File: config.mk
export PLATFORM = asap7
export DESIGN_NAME = reset_sequencer
export DESIGN_NICKNAME = d
export VERILOG_FILES = /design/src/rtl/reset_sequencer.sv
export SDC_FILE = /design/constraint.sdc
export NUM_CORES = 1
export LEC_CHECK = 0
export BUFFER_PORTS_ARGS = -buffer_cell BUFx2_ASAP7_75t_R
export CORE_MARGIN = 2
export CORE_UTILIZATION = 26
export CORNER = TC
export CTS_CLUSTER_SIZE = 20
export DETAILED_ROUTE_END_ITERATION = 12
export PLACE_DENSITY = 0.49
export SYNTH_ARGS = -nofsm -noshare
export SYNTH_HDL_FRONTEND = slang
export SYNTH_SLANG_ARGS = --single-unit
File: constraint.sdc
# times in ps, capacitances in fF
create_clock -name clk -period 375 [get_ports clk]
set_input_delay 75 -clock clk [delete_from_list [all_inputs] [get_ports clk]]
set_output_delay 75 -clock clk [all_outputs]
set_load 1 [all_outputs]
File: src/rtl/reset_sequencer.sv
// Staggered reset release for the core: holds every domain in reset, releases them one by one,
// then counts run cycles against a limit. hit_reset restarts the sequence at run time.
module reset_sequencer #(
    parameter int unsigned NUM_DOMAINS    = 2,
    parameter int unsigned HOLD_CYCLES    = 4,
    parameter int unsigned STAGGER_CYCLES = 2,
    parameter int unsigned RUN_LIMIT      = 4800,
    parameter int unsigned CNT_W          = 32
) (
    input  logic                   clk,
    input  logic                   reset,
    input  logic                   hit_reset,
    output logic [NUM_DOMAINS-1:0] domain_reset_n,
    output logic                   all_released,
    output logic [CNT_W-1:0]       run_cycles,
    output logic                   run_done,
    output logic [7:0]             reset_count
);

    localparam int unsigned HOLD_MAX = (HOLD_CYCLES > STAGGER_CYCLES) ? HOLD_CYCLES : STAGGER_CYCLES;
    localparam int unsigned HW       = (HOLD_MAX > 1) ? $clog2(HOLD_MAX) : 1;
    localparam int unsigned DW       = (NUM_DOMAINS > 1) ? $clog2(NUM_DOMAINS) : 1;

    localparam logic [HW-1:0]    HOLD_LAST  = HW'(HOLD_CYCLES - 1);
    localparam logic [HW-1:0]    STAG_LAST  = HW'(STAGGER_CYCLES - 1);
    localparam logic [DW-1:0]    DOM_LAST   = DW'(NUM_DOMAINS - 1);
    localparam logic [CNT_W-1:0] LIMIT_LAST = CNT_W'((RUN_LIMIT == 0) ? 0 : RUN_LIMIT - 1);
    localparam bit               LIMIT_EN   = (RUN_LIMIT != 0);

    typedef enum logic [1:0] {
        ST_ASSERT,
        ST_RELEASE,
        ST_RUN,
        ST_DONE
    } state_t;

    state_t                 state_q, state_d;
    logic [HW-1:0]          hold_cnt_q, hold_cnt_d;
    logic [DW-1:0]          dom_idx_q, dom_idx_d;
    logic [NUM_DOMAINS-1:0] dom_n_q, dom_n_d;
    logic                   all_rel_q, all_rel_d;
    logic [CNT_W-1:0]       run_cycles_q, run_cycles_d;
    logic                   run_done_q, run_done_d;
    logic [7:0]             reset_count_q, reset_count_d;
    logic [NUM_DOMAINS-1:0] release_mask;

    always_comb begin
        // NOTE: every always_comb output gets a default first so no path can infer a latch.
        state_d       = state_q;
        hold_cnt_d    = hold_cnt_q;
        dom_idx_d     = dom_idx_q;
        dom_n_d       = dom_n_q;
        all_rel_d     = all_rel_q;
        run_cycles_d  = run_cycles_q;
        run_done_d    = run_done_q;
        reset_count_d = reset_count_q;

        release_mask = '0;
        for (int i = 0; i < NUM_DOMAINS; i++) begin
            release_mask[i] = (dom_idx_q == DW'(i));
        end

        if (hit_reset) begin
            // A held request only counts on the edge that leaves a released state.
            state_d      = ST_ASSERT;
            hold_cnt_d   = '0;
            dom_n_d      = '0;
            all_rel_d    = 1'b0;
            run_cycles_d = '0;
            run_done_d   = 1'b0;
            if (state_q != ST_ASSERT && reset_count_q != 8'hFF) begin
                reset_count_d = reset_count_q + 8'd1;
            end
        end else begin
            case (state_q)
                ST_ASSERT: begin
                    if (hold_cnt_q != HOLD_LAST) begin
                        hold_cnt_d = hold_cnt_q + HW'(1);
                    end else begin
                        dom_n_d[0] = 1'b1;
                        if (NUM_DOMAINS == 1) begin
                            state_d   = ST_RUN;
                            all_rel_d = 1'b1;
                        end else begin
                            state_d    = ST_RELEASE;
                            dom_idx_d  = DW'(1);
                            hold_cnt_d = '0;
                        end
                    end
                end
                ST_RELEASE: begin
                    if (hold_cnt_q != STAG_LAST) begin
                        hold_cnt_d = hold_cnt_q + HW'(1);
                    end else begin
                        hold_cnt_d = '0;
                        dom_n_d    = dom_n_q | release_mask;
                        if (dom_idx_q == DOM_LAST) begin
                            state_d   = ST_RUN;
                            all_rel_d = 1'b1;
                        end else begin
                            dom_idx_d = dom_idx_q + DW'(1);
                        end
                    end
                end
                ST_RUN: begin
                    run_cycles_d = run_cycles_q + CNT_W'(1);
                    if (LIMIT_EN && run_cycles_q == LIMIT_LAST) begin
                        run_done_d = 1'b1;
                        state_d    = ST_DONE;
                    end
                end
                ST_DONE: begin
                    state_d = ST_DONE;
                end
                default: begin
                    state_d = ST_ASSERT;
                end
            endcase
        end
    end

    always_ff @(posedge clk) begin
        if (reset) begin
            state_q       <= ST_ASSERT;
            hold_cnt_q    <= '0;
            dom_idx_q     <= '0;
            dom_n_q       <= '0;
            all_rel_q     <= 1'b0;
            run_cycles_q  <= '0;
            run_done_q    <= 1'b0;
            reset_count_q <= 8'd0;
        end else begin
            state_q       <= state_d;
            hold_cnt_q    <= hold_cnt_d;
            dom_idx_q     <= dom_idx_d;
            dom_n_q       <= dom_n_d;
            all_rel_q     <= all_rel_d;
            run_cycles_q  <= run_cycles_d;
            run_done_q    <= run_done_d;
            reset_count_q <= reset_count_d;
        end
    end

    assign domain_reset_n = dom_n_q;
    assign all_released   = all_rel_q;
    assign run_cycles     = run_cycles_q;
    assign run_done       = run_done_q;
    assign reset_count    = reset_count_q;

endmodule

### Word level (Yosys, flattened, before mapping)

Index checks and enable logic that the tools add are counted.

* input bits: 3
* output and inout port bits: 44
* logic and storage cells: 54
* register bits after elaboration: 49

* mux-type cells: 14
* add/sub/neg operators: 4
* reductions and logical operators: 12
* bitwise operators: 4
* eq/ne operators: 11

Operators by type and width (number)
* 32-bit by 1-bit adder with 32-bit output (second input constant): 1
* 32-bit by 13-bit equality test with 1-bit output (second input constant): 1
* 2-bit two-way mux: 6
* 2-bit inequality test (second input constant): 5
* 8-bit by 1-bit adder with 8-bit output (second input constant): 1
* 8-bit inequality test (second input constant): 1
* 2-bit case mux with 4 select lines: 1
* 4-bit AND reduction: 2
* 2-bit AND reduction: 3
* 3-bit AND reduction: 2
* 2-bit equality test (second input constant): 2
* 1-bit two-way mux: 4
* 1-bit case mux with 2 select lines: 2
* 2-bit case mux with 2 select lines: 1
* 2-bit nonzero test: 2
* 1-bit NOT: 3
* 2-bit by 1-bit adder with 2-bit output (second input constant): 1
* 2-bit by 1-bit equality test with 1-bit output (second input constant): 1
* 2-bit zero test: 1
* 2-bit by 1-bit inequality test with 1-bit output (second input constant): 1
* 2-bit OR: 1
* 2-bit OR reduction: 1
* 1-bit adder (second input constant): 1
* 1-bit logical AND: 1

### Longest topological paths before layout

Gate-level depths: netlist of the first run.

* depth after elaboration: 4
* depth in mapped cells: 8
* mapped depth without buffers: 5

### Least setup slack after synthesis of the first run

Ideal clock, no wire load.

* path type: reg2reg
* start: reg run_cycles_q[6] (netlist: run_cycles[6])
* end: reg run_cycles_q[17] (netlist: run_cycles[17])
* required time: 354.8 ps
* arrival time: 286.2 ps
* stages on the path, launching flop included: 8
* path slack: 68.7 ps
* setup time: 20.2 ps
* clock period less this slack: 306.3 ps
* buffers on the path: 2
* path through: DFFHQNx1 -> OR4x1 -> OR5x1 -> BUFx3 -> OR3x1 -> BUFx6f -> OAI21x1 -> AND3x2

* longest elaborated chain between the ends: 1

Ends and longest elaborated chain
* from (decl): line 42 `logic [CNT_W-1:0] run_cycles_q, run_cycles_d;`
* from (signal assigned): line 138 `run_cycles_q <= run_cycles_d;`
* 32-bit by 1-bit adder with 32-bit output: line 106 `run_cycles_d = run_cycles_q + CNT_W'(1);`

Every way passes these cells.
A chain may end at the register's enable or synchronous reset.

### Final worst setup path of the first run

* start: reg run_cycles_q[6] (netlist: run_cycles[6])
* end: reg run_cycles_q[16] (netlist: run_cycles[16])

The elaborated chain is that of the path after synthesis.

==> flow_summary.toml, run 1 <==
[run_status]
status = "finished clean"

[timing]
finalCritPeriodShare_pct = 84.8
clock-skew-final_ps = 5.37
hold_violations = 0
worst_slew_pin_slew_ps = 99.0
max_freq_mhz = 3140
slew_viol_final = 0
min_period_ps = 318
grt_setup_unrepaired = "false"
slew_headroom_pct = 69.1
fin_tns_setup_ps = 0
setup_violations = 0

[grt]
grt_start_max_net_pins = 39
grt_usage_pct = 3.94
grt_pass1_vias = 2402
grt_pass1_wl_um = 1230
grt-ovfl-total = 0

[hold_path]
holdPathStages = 2
hp-start = "reset"
min_path_type = "input pin to flip-flop"
hold_path_end = "reset_count[7]$_SDFFE_PP0P_"

[cells_and_area]
fin_nets = 340
n_fill_cell = 665
n_antenna_cell = 0
drive_gt1_share_pct = 36.1
syn2layout_area_growth_pct = 17.6

[floorplanning]
start_util_pct = 27.1
die_y_um = 15.7
fp.dieW_um = 15.7
core-area_um2 = 132
die_area_um2 = 248
ios = 47
num_rows = 42

[yosys]
ys_ff_latch = 49
async_flop_share_pct = 0
synth_seq_area_share_pct = 39.9
synth_warnings = 1
dominantRegCellSynth = "DFFHQNx1"
syn_nets = 293
netlist_instances = 290
avgSynthCellArea_um2 = 0.124
yosysUniqueCellTypes = 24
netlist_area_um2 = 35.8

[power_and_ir_drop]
pwr-share-clk_pct = 37.5
seq_power_share_pct = 60.3
pwr-share-comb_pct = 2.2
power_mw = 0.256
p_per_area_mw_per_mm2 = 6070
leakagePower_nw = 42.1
p_sw_mw = 0.0549
p_int_mw = 0.201
p_sw_share_pct = 21.5
ir_drop_mv = 1.71

[worst_setup_path]
critPathKind = "flip-flop to flip-flop"
r2r_start = "run_cycles[6]$_SDFFE_PP0P_"
arrival_ps = 366
setup.worst_path.end_class = "flip-flop"
reg2reg_to = "run_cycles[16]$_SDFFE_PP0P_"
reg2reg_depth = 5
r2r_slack_ps = 57
required_ps = 423
critPathMaxFanout = 12
cp-start-kind = "flip-flop"

[route]
vias = 2522
drc = 0
ant_nets = 0
routed_wl_um = 783
vias_per_cell = 5.98
drt-initial-drc-count = 73
wl_per_cell_um = 1.86
drtPass1Iterations = 3

[place]
io_buffers = 46
gp_congestion = 0.552
dp_hpwl_um = 605

[clock_tree]
cts_buffer_depth = 2
cts_tree = "done"
postCtsSetupRepairBufs = 0
clkTransAtPathRegs_ps = 27
clock_latency_ps = 61
cts-root-buf = "BUFx4"
cts_made_buffers = 5
cts_resized = 0
clock-sinks = 49
cts_hold_buf = 0
cts.htree.levels = 2

[run]
cap_violations = 0
-- area by class of cell --
cell class                 count  area, um^2  share of cell area, %
multi-input combinational    179        18.4                   43.7
sequential                    49        14.3                   33.9
timing repair buffer          51        3.79                   9.00
tap                           84        2.45                   5.81
inverter                      51        2.23                   5.29
clock buffer                   8       0.948                   2.25
-- layer usage --
metal	routed length (um)	track usage [%]
M7	0	0
M6	0	0
M5	27	1.45
M4	75	2.15
M3	339	7.04
M2	341	8.72
-- logic make-up after synthesis --
| family | share of synthesized area, % |
|---|---|
| AO/OA/AOI/OAI | 8.87 |
| flip-flops | 39.9 |
| buffers and inverters | 8.71 |
| AND/OR/NAND/NOR | 34.5 |
| XOR/XNOR | 8.06 |
-- placed cells by master, fill, tap and decap left out, types with 2 or more instances in the layout --
master and n:
BUFx4f 2, OA21x2 10, OR4x1 13, AND3x1 23, AND5x1 2, BUFx4 5
AND2x2 19, AND4x1 5, AND3x2 5, AOI21x1 2, NAND2x1 10, DFFHQNx1 49
NOR2x1 7, OAI21x1 12, XNOR2x2 18, AO21x1 3, OR2x2 10, OR3x1 25
INVx1 51, BUFx2 46, BUFx3 5, OR5x1 12
-- power groups by stage --
stage | clock network [mW] | registers [mW] | logic (mW)
after floorplan | 0 | 0.161 | 0.00499
after global placement | 0 | 0.161 | 0.00582
after detailed placement | 0 | 0.161 | 0.00582
after CTS | 0.0983 | 0.154 | 0.00584
after global routing | 0.103 | 0.154 | 0.00613
final | 0.0959 | 0.154 | 0.00568
-- stage by stage --
step / utilization (%) / cells / hold WS, ps / area, um^2 / setup WS, ps
finish: 31.9 / 422 / 37.5 / 42.1 / 57.0
global route: 31.9 / 422 / 34.3 / 42.1 / 48.1
CTS: 31.9 / 422 / 36.0 / 42.1 / 55.9
detailed placement: 31.1 / 414 / 53.5 / 41.2 / 56.2
global placement: 31.1 / 414 / 53.3 / 41.2 / 59.9
floorplan: - / 290 / 51.4 / 35.8 / 68.7
-- synth_stat cells (all sizes together), types with 3 or more instances --
cell type | count | area share [%]
OAI21 | 12 | 3.9
OA21 | 10 | 2.8
OR5 | 12 | 3.9
AND4 | 5 | 1.4
AO21 | 3 | 0.73
NAND2 | 10 | 2.4
NOR2 | 7 | 1.7
AND3 | 28 | 7.0
BUF | 11 | 2.5
OR3 | 25 | 6.1
XNOR2 | 18 | 8.1
INV | 51 | 6.2
AND2 | 19 | 4.6
OR2 | 10 | 2.4
OR4 | 13 | 3.7
DFFHQN | 49 | 40
-- registers in the layout, indices dropped and copies added, names as in the netlist --
| signal | flops |
|---|---|
| all_released | 1 |
| state_q | 2 |
| hold_cnt_q | 2 |
| domain_reset_n | 2 |
| run_cycles | 32 |
| dom_idx_q | 1 |
| reset_count | 8 |
| run_done | 1 |
-- how the worst max path moves through the flow --
stage / from / endpoint / slack [ps] / cells past startpoint
6_report: run_cycles[6]$_SDFFE_PP0P_ / run_cycles[16]$_SDFFE_PP0P_ / 57 / 5
5_1_grt: run_cycles[6]$_SDFFE_PP0P_ / run_cycles[16]$_SDFFE_PP0P_ / 48 / 5
4_1_cts: run_cycles[6]$_SDFFE_PP0P_ / run_cycles[16]$_SDFFE_PP0P_ / 56 / 5
3_5_place_dp: run_cycles[6]$_SDFFE_PP0P_ / run_cycles[16]$_SDFFE_PP0P_ / 56 / 5
3_3_place_gp: run_cycles[6]$_SDFFE_PP0P_ / run_cycles[16]$_SDFFE_PP0P_ / 60 / 5
2_1_floorplan: run_cycles[6]$_SDFFE_PP0P_ / run_cycles[17]$_SDFFE_PP0P_ / 69 / 7
-- worst max-delay path: stages, from the launching register on --
cell	delay (ps)
DFFHQNx1	71
OR4x1	52
OR5x1	54
OR3x1	66
XNOR2x2	43
AND2x2	19
(Power assumes the default switching activity.)
==> inputs of run 2 (changes only) <==
- PLACE_DENSITY: 0.49 -> 0.5
- clock period: 375 -> 270 ps (I/O delays scaled with it)
==> run 2 against run 1 <==
  * The run now ends with setup timing unresolved
  * Sequential share of layout area is 3.6 points lower
  * Critical path depth is 1 higher
  * Clock skew is 0.45 ps lower
  * Global-route usage hardly changed
  * Hold slack worse by 21 ps
  * Setup slack worse by 70 ps
  * First-iteration DRC count is 45% lower
  * Clock-buffer cell count stayed put
  * Largest cell class unchanged
  * Highest routed layer unchanged
==> flow_summary.toml, run 2 (synthesis gave the netlist of run 1 again) <==
[cells_and_area]
final_cell_mix = "BUFx3, INVx1, DFFHQNx1, BUFx2, OR3x1"
n_antenna_cell = 0
largest_reg_flops = 32
syn2layout_area_growth_pct = 31.6
multiInputGateArea_um2 = 18.4
mostFrequentLayoutCell = "BUFx3"
stdcell_count = 476
drive_gt1_share_pct = 45.2
finish.instance_area_um2 = 47.2
n_fill_cell = 668
final-seq-area_um2 = 14.3
fin_nets = 394

[worst_setup_path]
critPathKind = "flip-flop to flip-flop"
r2r_start = "run_cycles[6]$_SDFFE_PP0P_"
reg2reg_depth = 6
worstPathCellList = "OR4x1 > OR5x1 > OR3x1 > BUFx6f > XNOR2x2 > AND2x2"
reg2reg_to = "run_cycles[16]$_SDFFE_PP0P_"
critPathMaxFanout = 12
arrival_ps = 332
required_ps = 318
setup.worst_path.end_class = "flip-flop"
r2r_slack_ps = -13
slowest_stage = "OR5x1"
crit_family = "simple AND/OR/NAND/NOR gates"
slowest_delay_ps = 60
cp-startpoint = "run_cycles[6]$_SDFFE_PP0P_"
path_buf_inv = 1
cp-start-kind = "flip-flop"

[place]
io_buffers = 46
place_area_um2 = 45.4
place_inst = 460
dp_hpwl_um = 651
gp_congestion = 0.537

[floorplanning]
fp.dieW_um = 15.7
die_area_um2 = 248
core-area_um2 = 132
start_util_pct = 27.1
die_y_um = 15.7
num_rows = 42
ios = 47

[route]
routed_wl_um = 804
drt-initial-drc-count = 40
vias_per_cell = 5.82
vias = 2772
wl_m2_um = 347
ant_nets = 0
wl_m3_um = 375
drc = 0
wl_per_cell_um = 1.69
routed-wl-m4_um = 66
drtPass1Iterations = 4

[grt]
grt_pass1_wl_um = 1260
grt_start_max_net_pins = 39
grt_pass1_vias = 2527
grt-ovfl-total = 0
grt_usage_pct = 3.94

[clock_tree]
clkTransAtPathRegs_ps = 30
cts_buffer_depth = 2
cts_made_buffers = 5
clock-sinks = 49
cts.htree.levels = 2
cts-root-buf = "BUFx4"
cts_tree = "done"
clock_latency_ps = 60

[timing]
finalCritPeriodShare_pct = 105
fin_tns_setup_ps = -94.8
setup_violations = 17
grt_setup_unrepaired = "true"
clock-skew-final_ps = 4.93
worst_slew_pin_slew_ps = 53.9
slew_viol_final = 0
whs_ps = 16.9
setup_ws_ps = -13.2
min_period_ps = 283
max_freq_mhz = 3530
slew_headroom_pct = 83.2
hold_violations = 0

[run_status]
violations = "setup timing"
status = "finished, violations left"

[hold_path]
holdPathStages = 2
hold_path_end = "reset_count[7]$_SDFFE_PP0P_"
min_path_type = "input pin to flip-flop"
hp-start = "reset"

[power_and_ir_drop]
leakagePower_nw = 54.4
p_per_area_mw_per_mm2 = 7510
ir_drop_mv = 2.45
power_mw = 0.354

[run]
cap_violations = 0
[run 2: cell count changes in the layout (fill, tap and decap cells not counted)]
cell | before | now
BUFx3 | 5 | 54
OR3x2 | 0 | 1
OR3x1 | 25 | 24
BUFx6f | 0 | 5
[run 2: worst max-delay path by stage]
stage	endpoint	slack, ps	cells past startpoint
finish	run_cycles[16]$_SDFFE_PP0P_	-13	6
global route	run_cycles[16]$_SDFFE_PP0P_	-21	6
CTS	run_cycles[16]$_SDFFE_PP0P_	-16	6
detailed placement	run_cycles[21]$_SDFFE_PP0P_	-20	6
global placement	run_cycles[16]$_SDFFE_PP0P_	-18	6
floorplan	run_cycles[17]$_SDFFE_PP0P_	-34	7
[run 2: repair_timing]
| item | CTS | global route |
|---|---|---|
| setup buffers | 3 | 5 |
| setup endpoints to repair | 17 | 21 |
| pin swaps | 9 | 11 |
| gates resized for setup | 1 | 1 |
| hold buffers | 0 | 0 |
[run 2: metal layers]
| metal | track usage [%] | vias to the layer above | share of wire, % |
|---|---|---|---|
| M2 | 8.62 | 1456 | 43 |
| M4 | 1.96 | 24 | 8.2 |
| M6 | 0 | 0 | 0 |
| M3 | 7.77 | 119 | 47 |
| M5 | 0.789 | 0 | 1.7 |
| M1 | - | 1173 | - |
| M7 | 0 | - | 0 |
[run 2: report_power, final]
group | leakage [nW] | total [mW] | switching [mW] | internal [mW]
Sequential | 10.7 | 0.214 | 0.000504 | 0.214
Clock | 1.18 | 0.132 | 0.0691 | 0.0627
Combinational | 42.5 | 0.00817 | 0.00534 | 0.00279
Total | 54.4 | 0.354 | 0.0749 | 0.279
[run 2: area by class of cell]
| type | instances | area share [%] |
|---|---|---|
| well taps | 84 | 5.19 |
| flip-flops and latches | 49 | 30.3 |
| repair buffers | 105 | 18.7 |
| multi-input cells | 179 | 39.1 |
| clock buffers | 8 | 2.01 |
| inverters | 51 | 4.73 |
[run 2: stage by stage]
step                      worst slack (ps)  utilization [%]
after detailed placement             -20.1             34.4
after CTS                            -16.3             35.3
after floorplan                      -33.8                -
final                                -13.2             35.7
after global placement               -18.4             34.4
after global routing                 -20.6             35.7
==> inputs of run 3 (changes only) <==
- CORE_ASPECT_RATIO: not set -> 0.7
==> run 3 against run 2 <==
  * The flow still finishes with violations (setup timing)
  * Clock power shrank 11%
  * Maximum frequency fell by 1.7%
  * Sequential share of layout area up 0.56 points
  * First-iteration DRC count grew 7.5%
  * Core utilization is 0.44 points lower
  * Critical path type unchanged
==> flow_summary.toml, run 3 (synthesis gave the netlist of run 1 again) <==
[timing]
slew_viol_final = 0
finalCritPeriodShare_pct = 107
grt_setup_unrepaired = "true"
slew_headroom_pct = 81.0
setup_violations = 18
clock-skew-final_ps = 3.89
worst_slew_pin_slew_ps = 60.7
fin_tns_setup_ps = -153
hold_violations = 0
max_freq_mhz = 3470
setup_ws_ps = -18.2
whs_ps = 16.3
min_period_ps = 288

[cells_and_area]
n_fill_cell = 682
final_cell_mix = "BUFx3, INVx1, DFFHQNx1, BUFx2, OR3x1"
drive_gt1_share_pct = 45.1
multiInputGateArea_um2 = 18.4
fin_util_pct = 35.2
largest_reg_flops = 32
mostFrequentLayoutCell = "BUFx3"
n_antenna_cell = 0
finish.instance_area_um2 = 46.4
fin_nets = 392
final-seq-area_um2 = 14.3
stdcell_count = 460
syn2layout_area_growth_pct = 29.4

[worst_setup_path]
reg2reg_depth = 6
critPathKind = "flip-flop to flip-flop"
r2r_start = "run_cycles[2]$_SDFFE_PP0P_"
reg2reg_to = "run_cycles[19]$_SDFFE_PP0P_"
cp-start-kind = "flip-flop"
required_ps = 319
arrival_ps = 337
critPathMaxFanout = 5
r2r_slack_ps = -18
setup.worst_path.end_class = "flip-flop"

[place]
place_inst = 446
gp_congestion = 0.569
dp_slack_ps = -20.8
io_buffers = 46
place_area_um2 = 45.0
dp_hpwl_um = 675

[power_and_ir_drop]
p_int_mw = 0.262
p_sw_mw = 0.0769
leakagePower_nw = 53.5
pwr-share-clk_pct = 34.4
p_per_area_mw_per_mm2 = 7310
pwr-share-comb_pct = 2.4
ir_drop_mv = 1.96
seq_power_share_pct = 63.1
p_sw_share_pct = 22.7
power_mw = 0.339

[clock_tree]
cts_tree = "done"
clock_latency_ps = 59
cts_buffer_depth = 2
clock-sinks = 49
cts_hold_buf = 0
cts-root-buf = "BUFx4"
cts.htree.levels = 2
clkTransAtPathRegs_ps = 28
cts_made_buffers = 5

[route]
wl_m2_um = 406
wl_m3_um = 339
ant_nets = 0
drtPass1Iterations = 4
routed_wl_um = 841
wl_per_cell_um = 1.83
routed-wl-m4_um = 65
drc = 0
vias_per_cell = 6.13
vias = 2819
drt-initial-drc-count = 43

[grt]
grt_pass1_vias = 2513
grt-ovfl-total = 0
grt_pass1_wl_um = 1330
grt_usage_pct = 4.14
grt_start_max_net_pins = 39

[floorplanning]
fp.dieW_um = 18.0
die_area_um2 = 249
die_y_um = 13.8
core-area_um2 = 132
start_util_pct = 27.2
num_rows = 35
ios = 47

[hold_path]
hold_path_end = "dom_idx_q$_SDFFE_PP0P_"
holdPathStages = 2
min_path_type = "input pin to flip-flop"
hp-start = "reset"

[run]
cap_violations = 0

[run_status]
violations = "setup timing"
status = "finished, violations left"
run 3: changes by cell type in the layout (fill, tap and decap cells not counted):
cell / delta
DFFHQNx1: -1
BUFx6f: -1
BUFx10: -1
DFFHQNx2: +1
BUFx3: -1
BUFx2: +1
BUFx4f: -1
INVx3: +1
run 3: what timing repair did:
item                       4_1_cts  5_1_grt
gates resized for setup          2        1
pin swaps                        4        7
setup buffers                    3        3
setup endpoints to repair       17       21
run 3: power by group through the flow:
stage	combinational (mW)	sequential (mW)	clock, mW
final	0.00828	0.214	0.117
after global routing	0.00891	0.214	0.126
after CTS	0.00846	0.214	0.119
after detailed placement	0.00844	0.224	0
after global placement	0.00843	0.224	0
after floorplan	0.00692	0.224	0
run 3: layout make-up:
cell class / count / area share [%]
multi-input combinational: 179 / 39.8
clock inverter: 1 / 0.157
clock buffer: 7 / 1.51
tap: 70 / 4.40
sequential: 49 / 30.8
inverter: 51 / 4.81
timing repair buffer: 103 / 18.5
run 3: critical path: stages (launching register included):
cell and delay [ps]:
DFFHQNx1 56, OR4x1 49, OR5x1 56, BUFx6f 24
OR5x1 43, XNOR2x2 30, AND2x2 19
run 3: per-layer routing:
metal | share of wire, % | up-vias | track usage (%)
M4 | 7.7 | 34 | 1.90
M2 | 48 | 1488 | 10.6
M1 | - | 1169 | -
M7 | 0 | - | 0
M3 | 40 | 128 | 6.63
M5 | 3.6 | 0 | 1.37
M6 | 0 | 0 | 0
run 3: worst max-delay path by stage:
stage                                   to  slack (ps)                  startpoint
2_1_floorplan  run_cycles[17]$_SDFFE_PP0P_         -34  run_cycles[6]$_SDFFE_PP0P_
3_3_place_gp   run_cycles[19]$_SDFFE_PP0P_         -19  run_cycles[3]$_SDFFE_PP0P_
3_5_place_dp   run_cycles[19]$_SDFFE_PP0P_         -21  run_cycles[0]$_SDFFE_PP0P_
4_1_cts        run_cycles[19]$_SDFFE_PP0P_         -18  run_cycles[2]$_SDFFE_PP0P_
5_1_grt        run_cycles[19]$_SDFFE_PP0P_         -26  run_cycles[0]$_SDFFE_PP0P_
6_report       run_cycles[19]$_SDFFE_PP0P_         -18  run_cycles[2]$_SDFFE_PP0P_
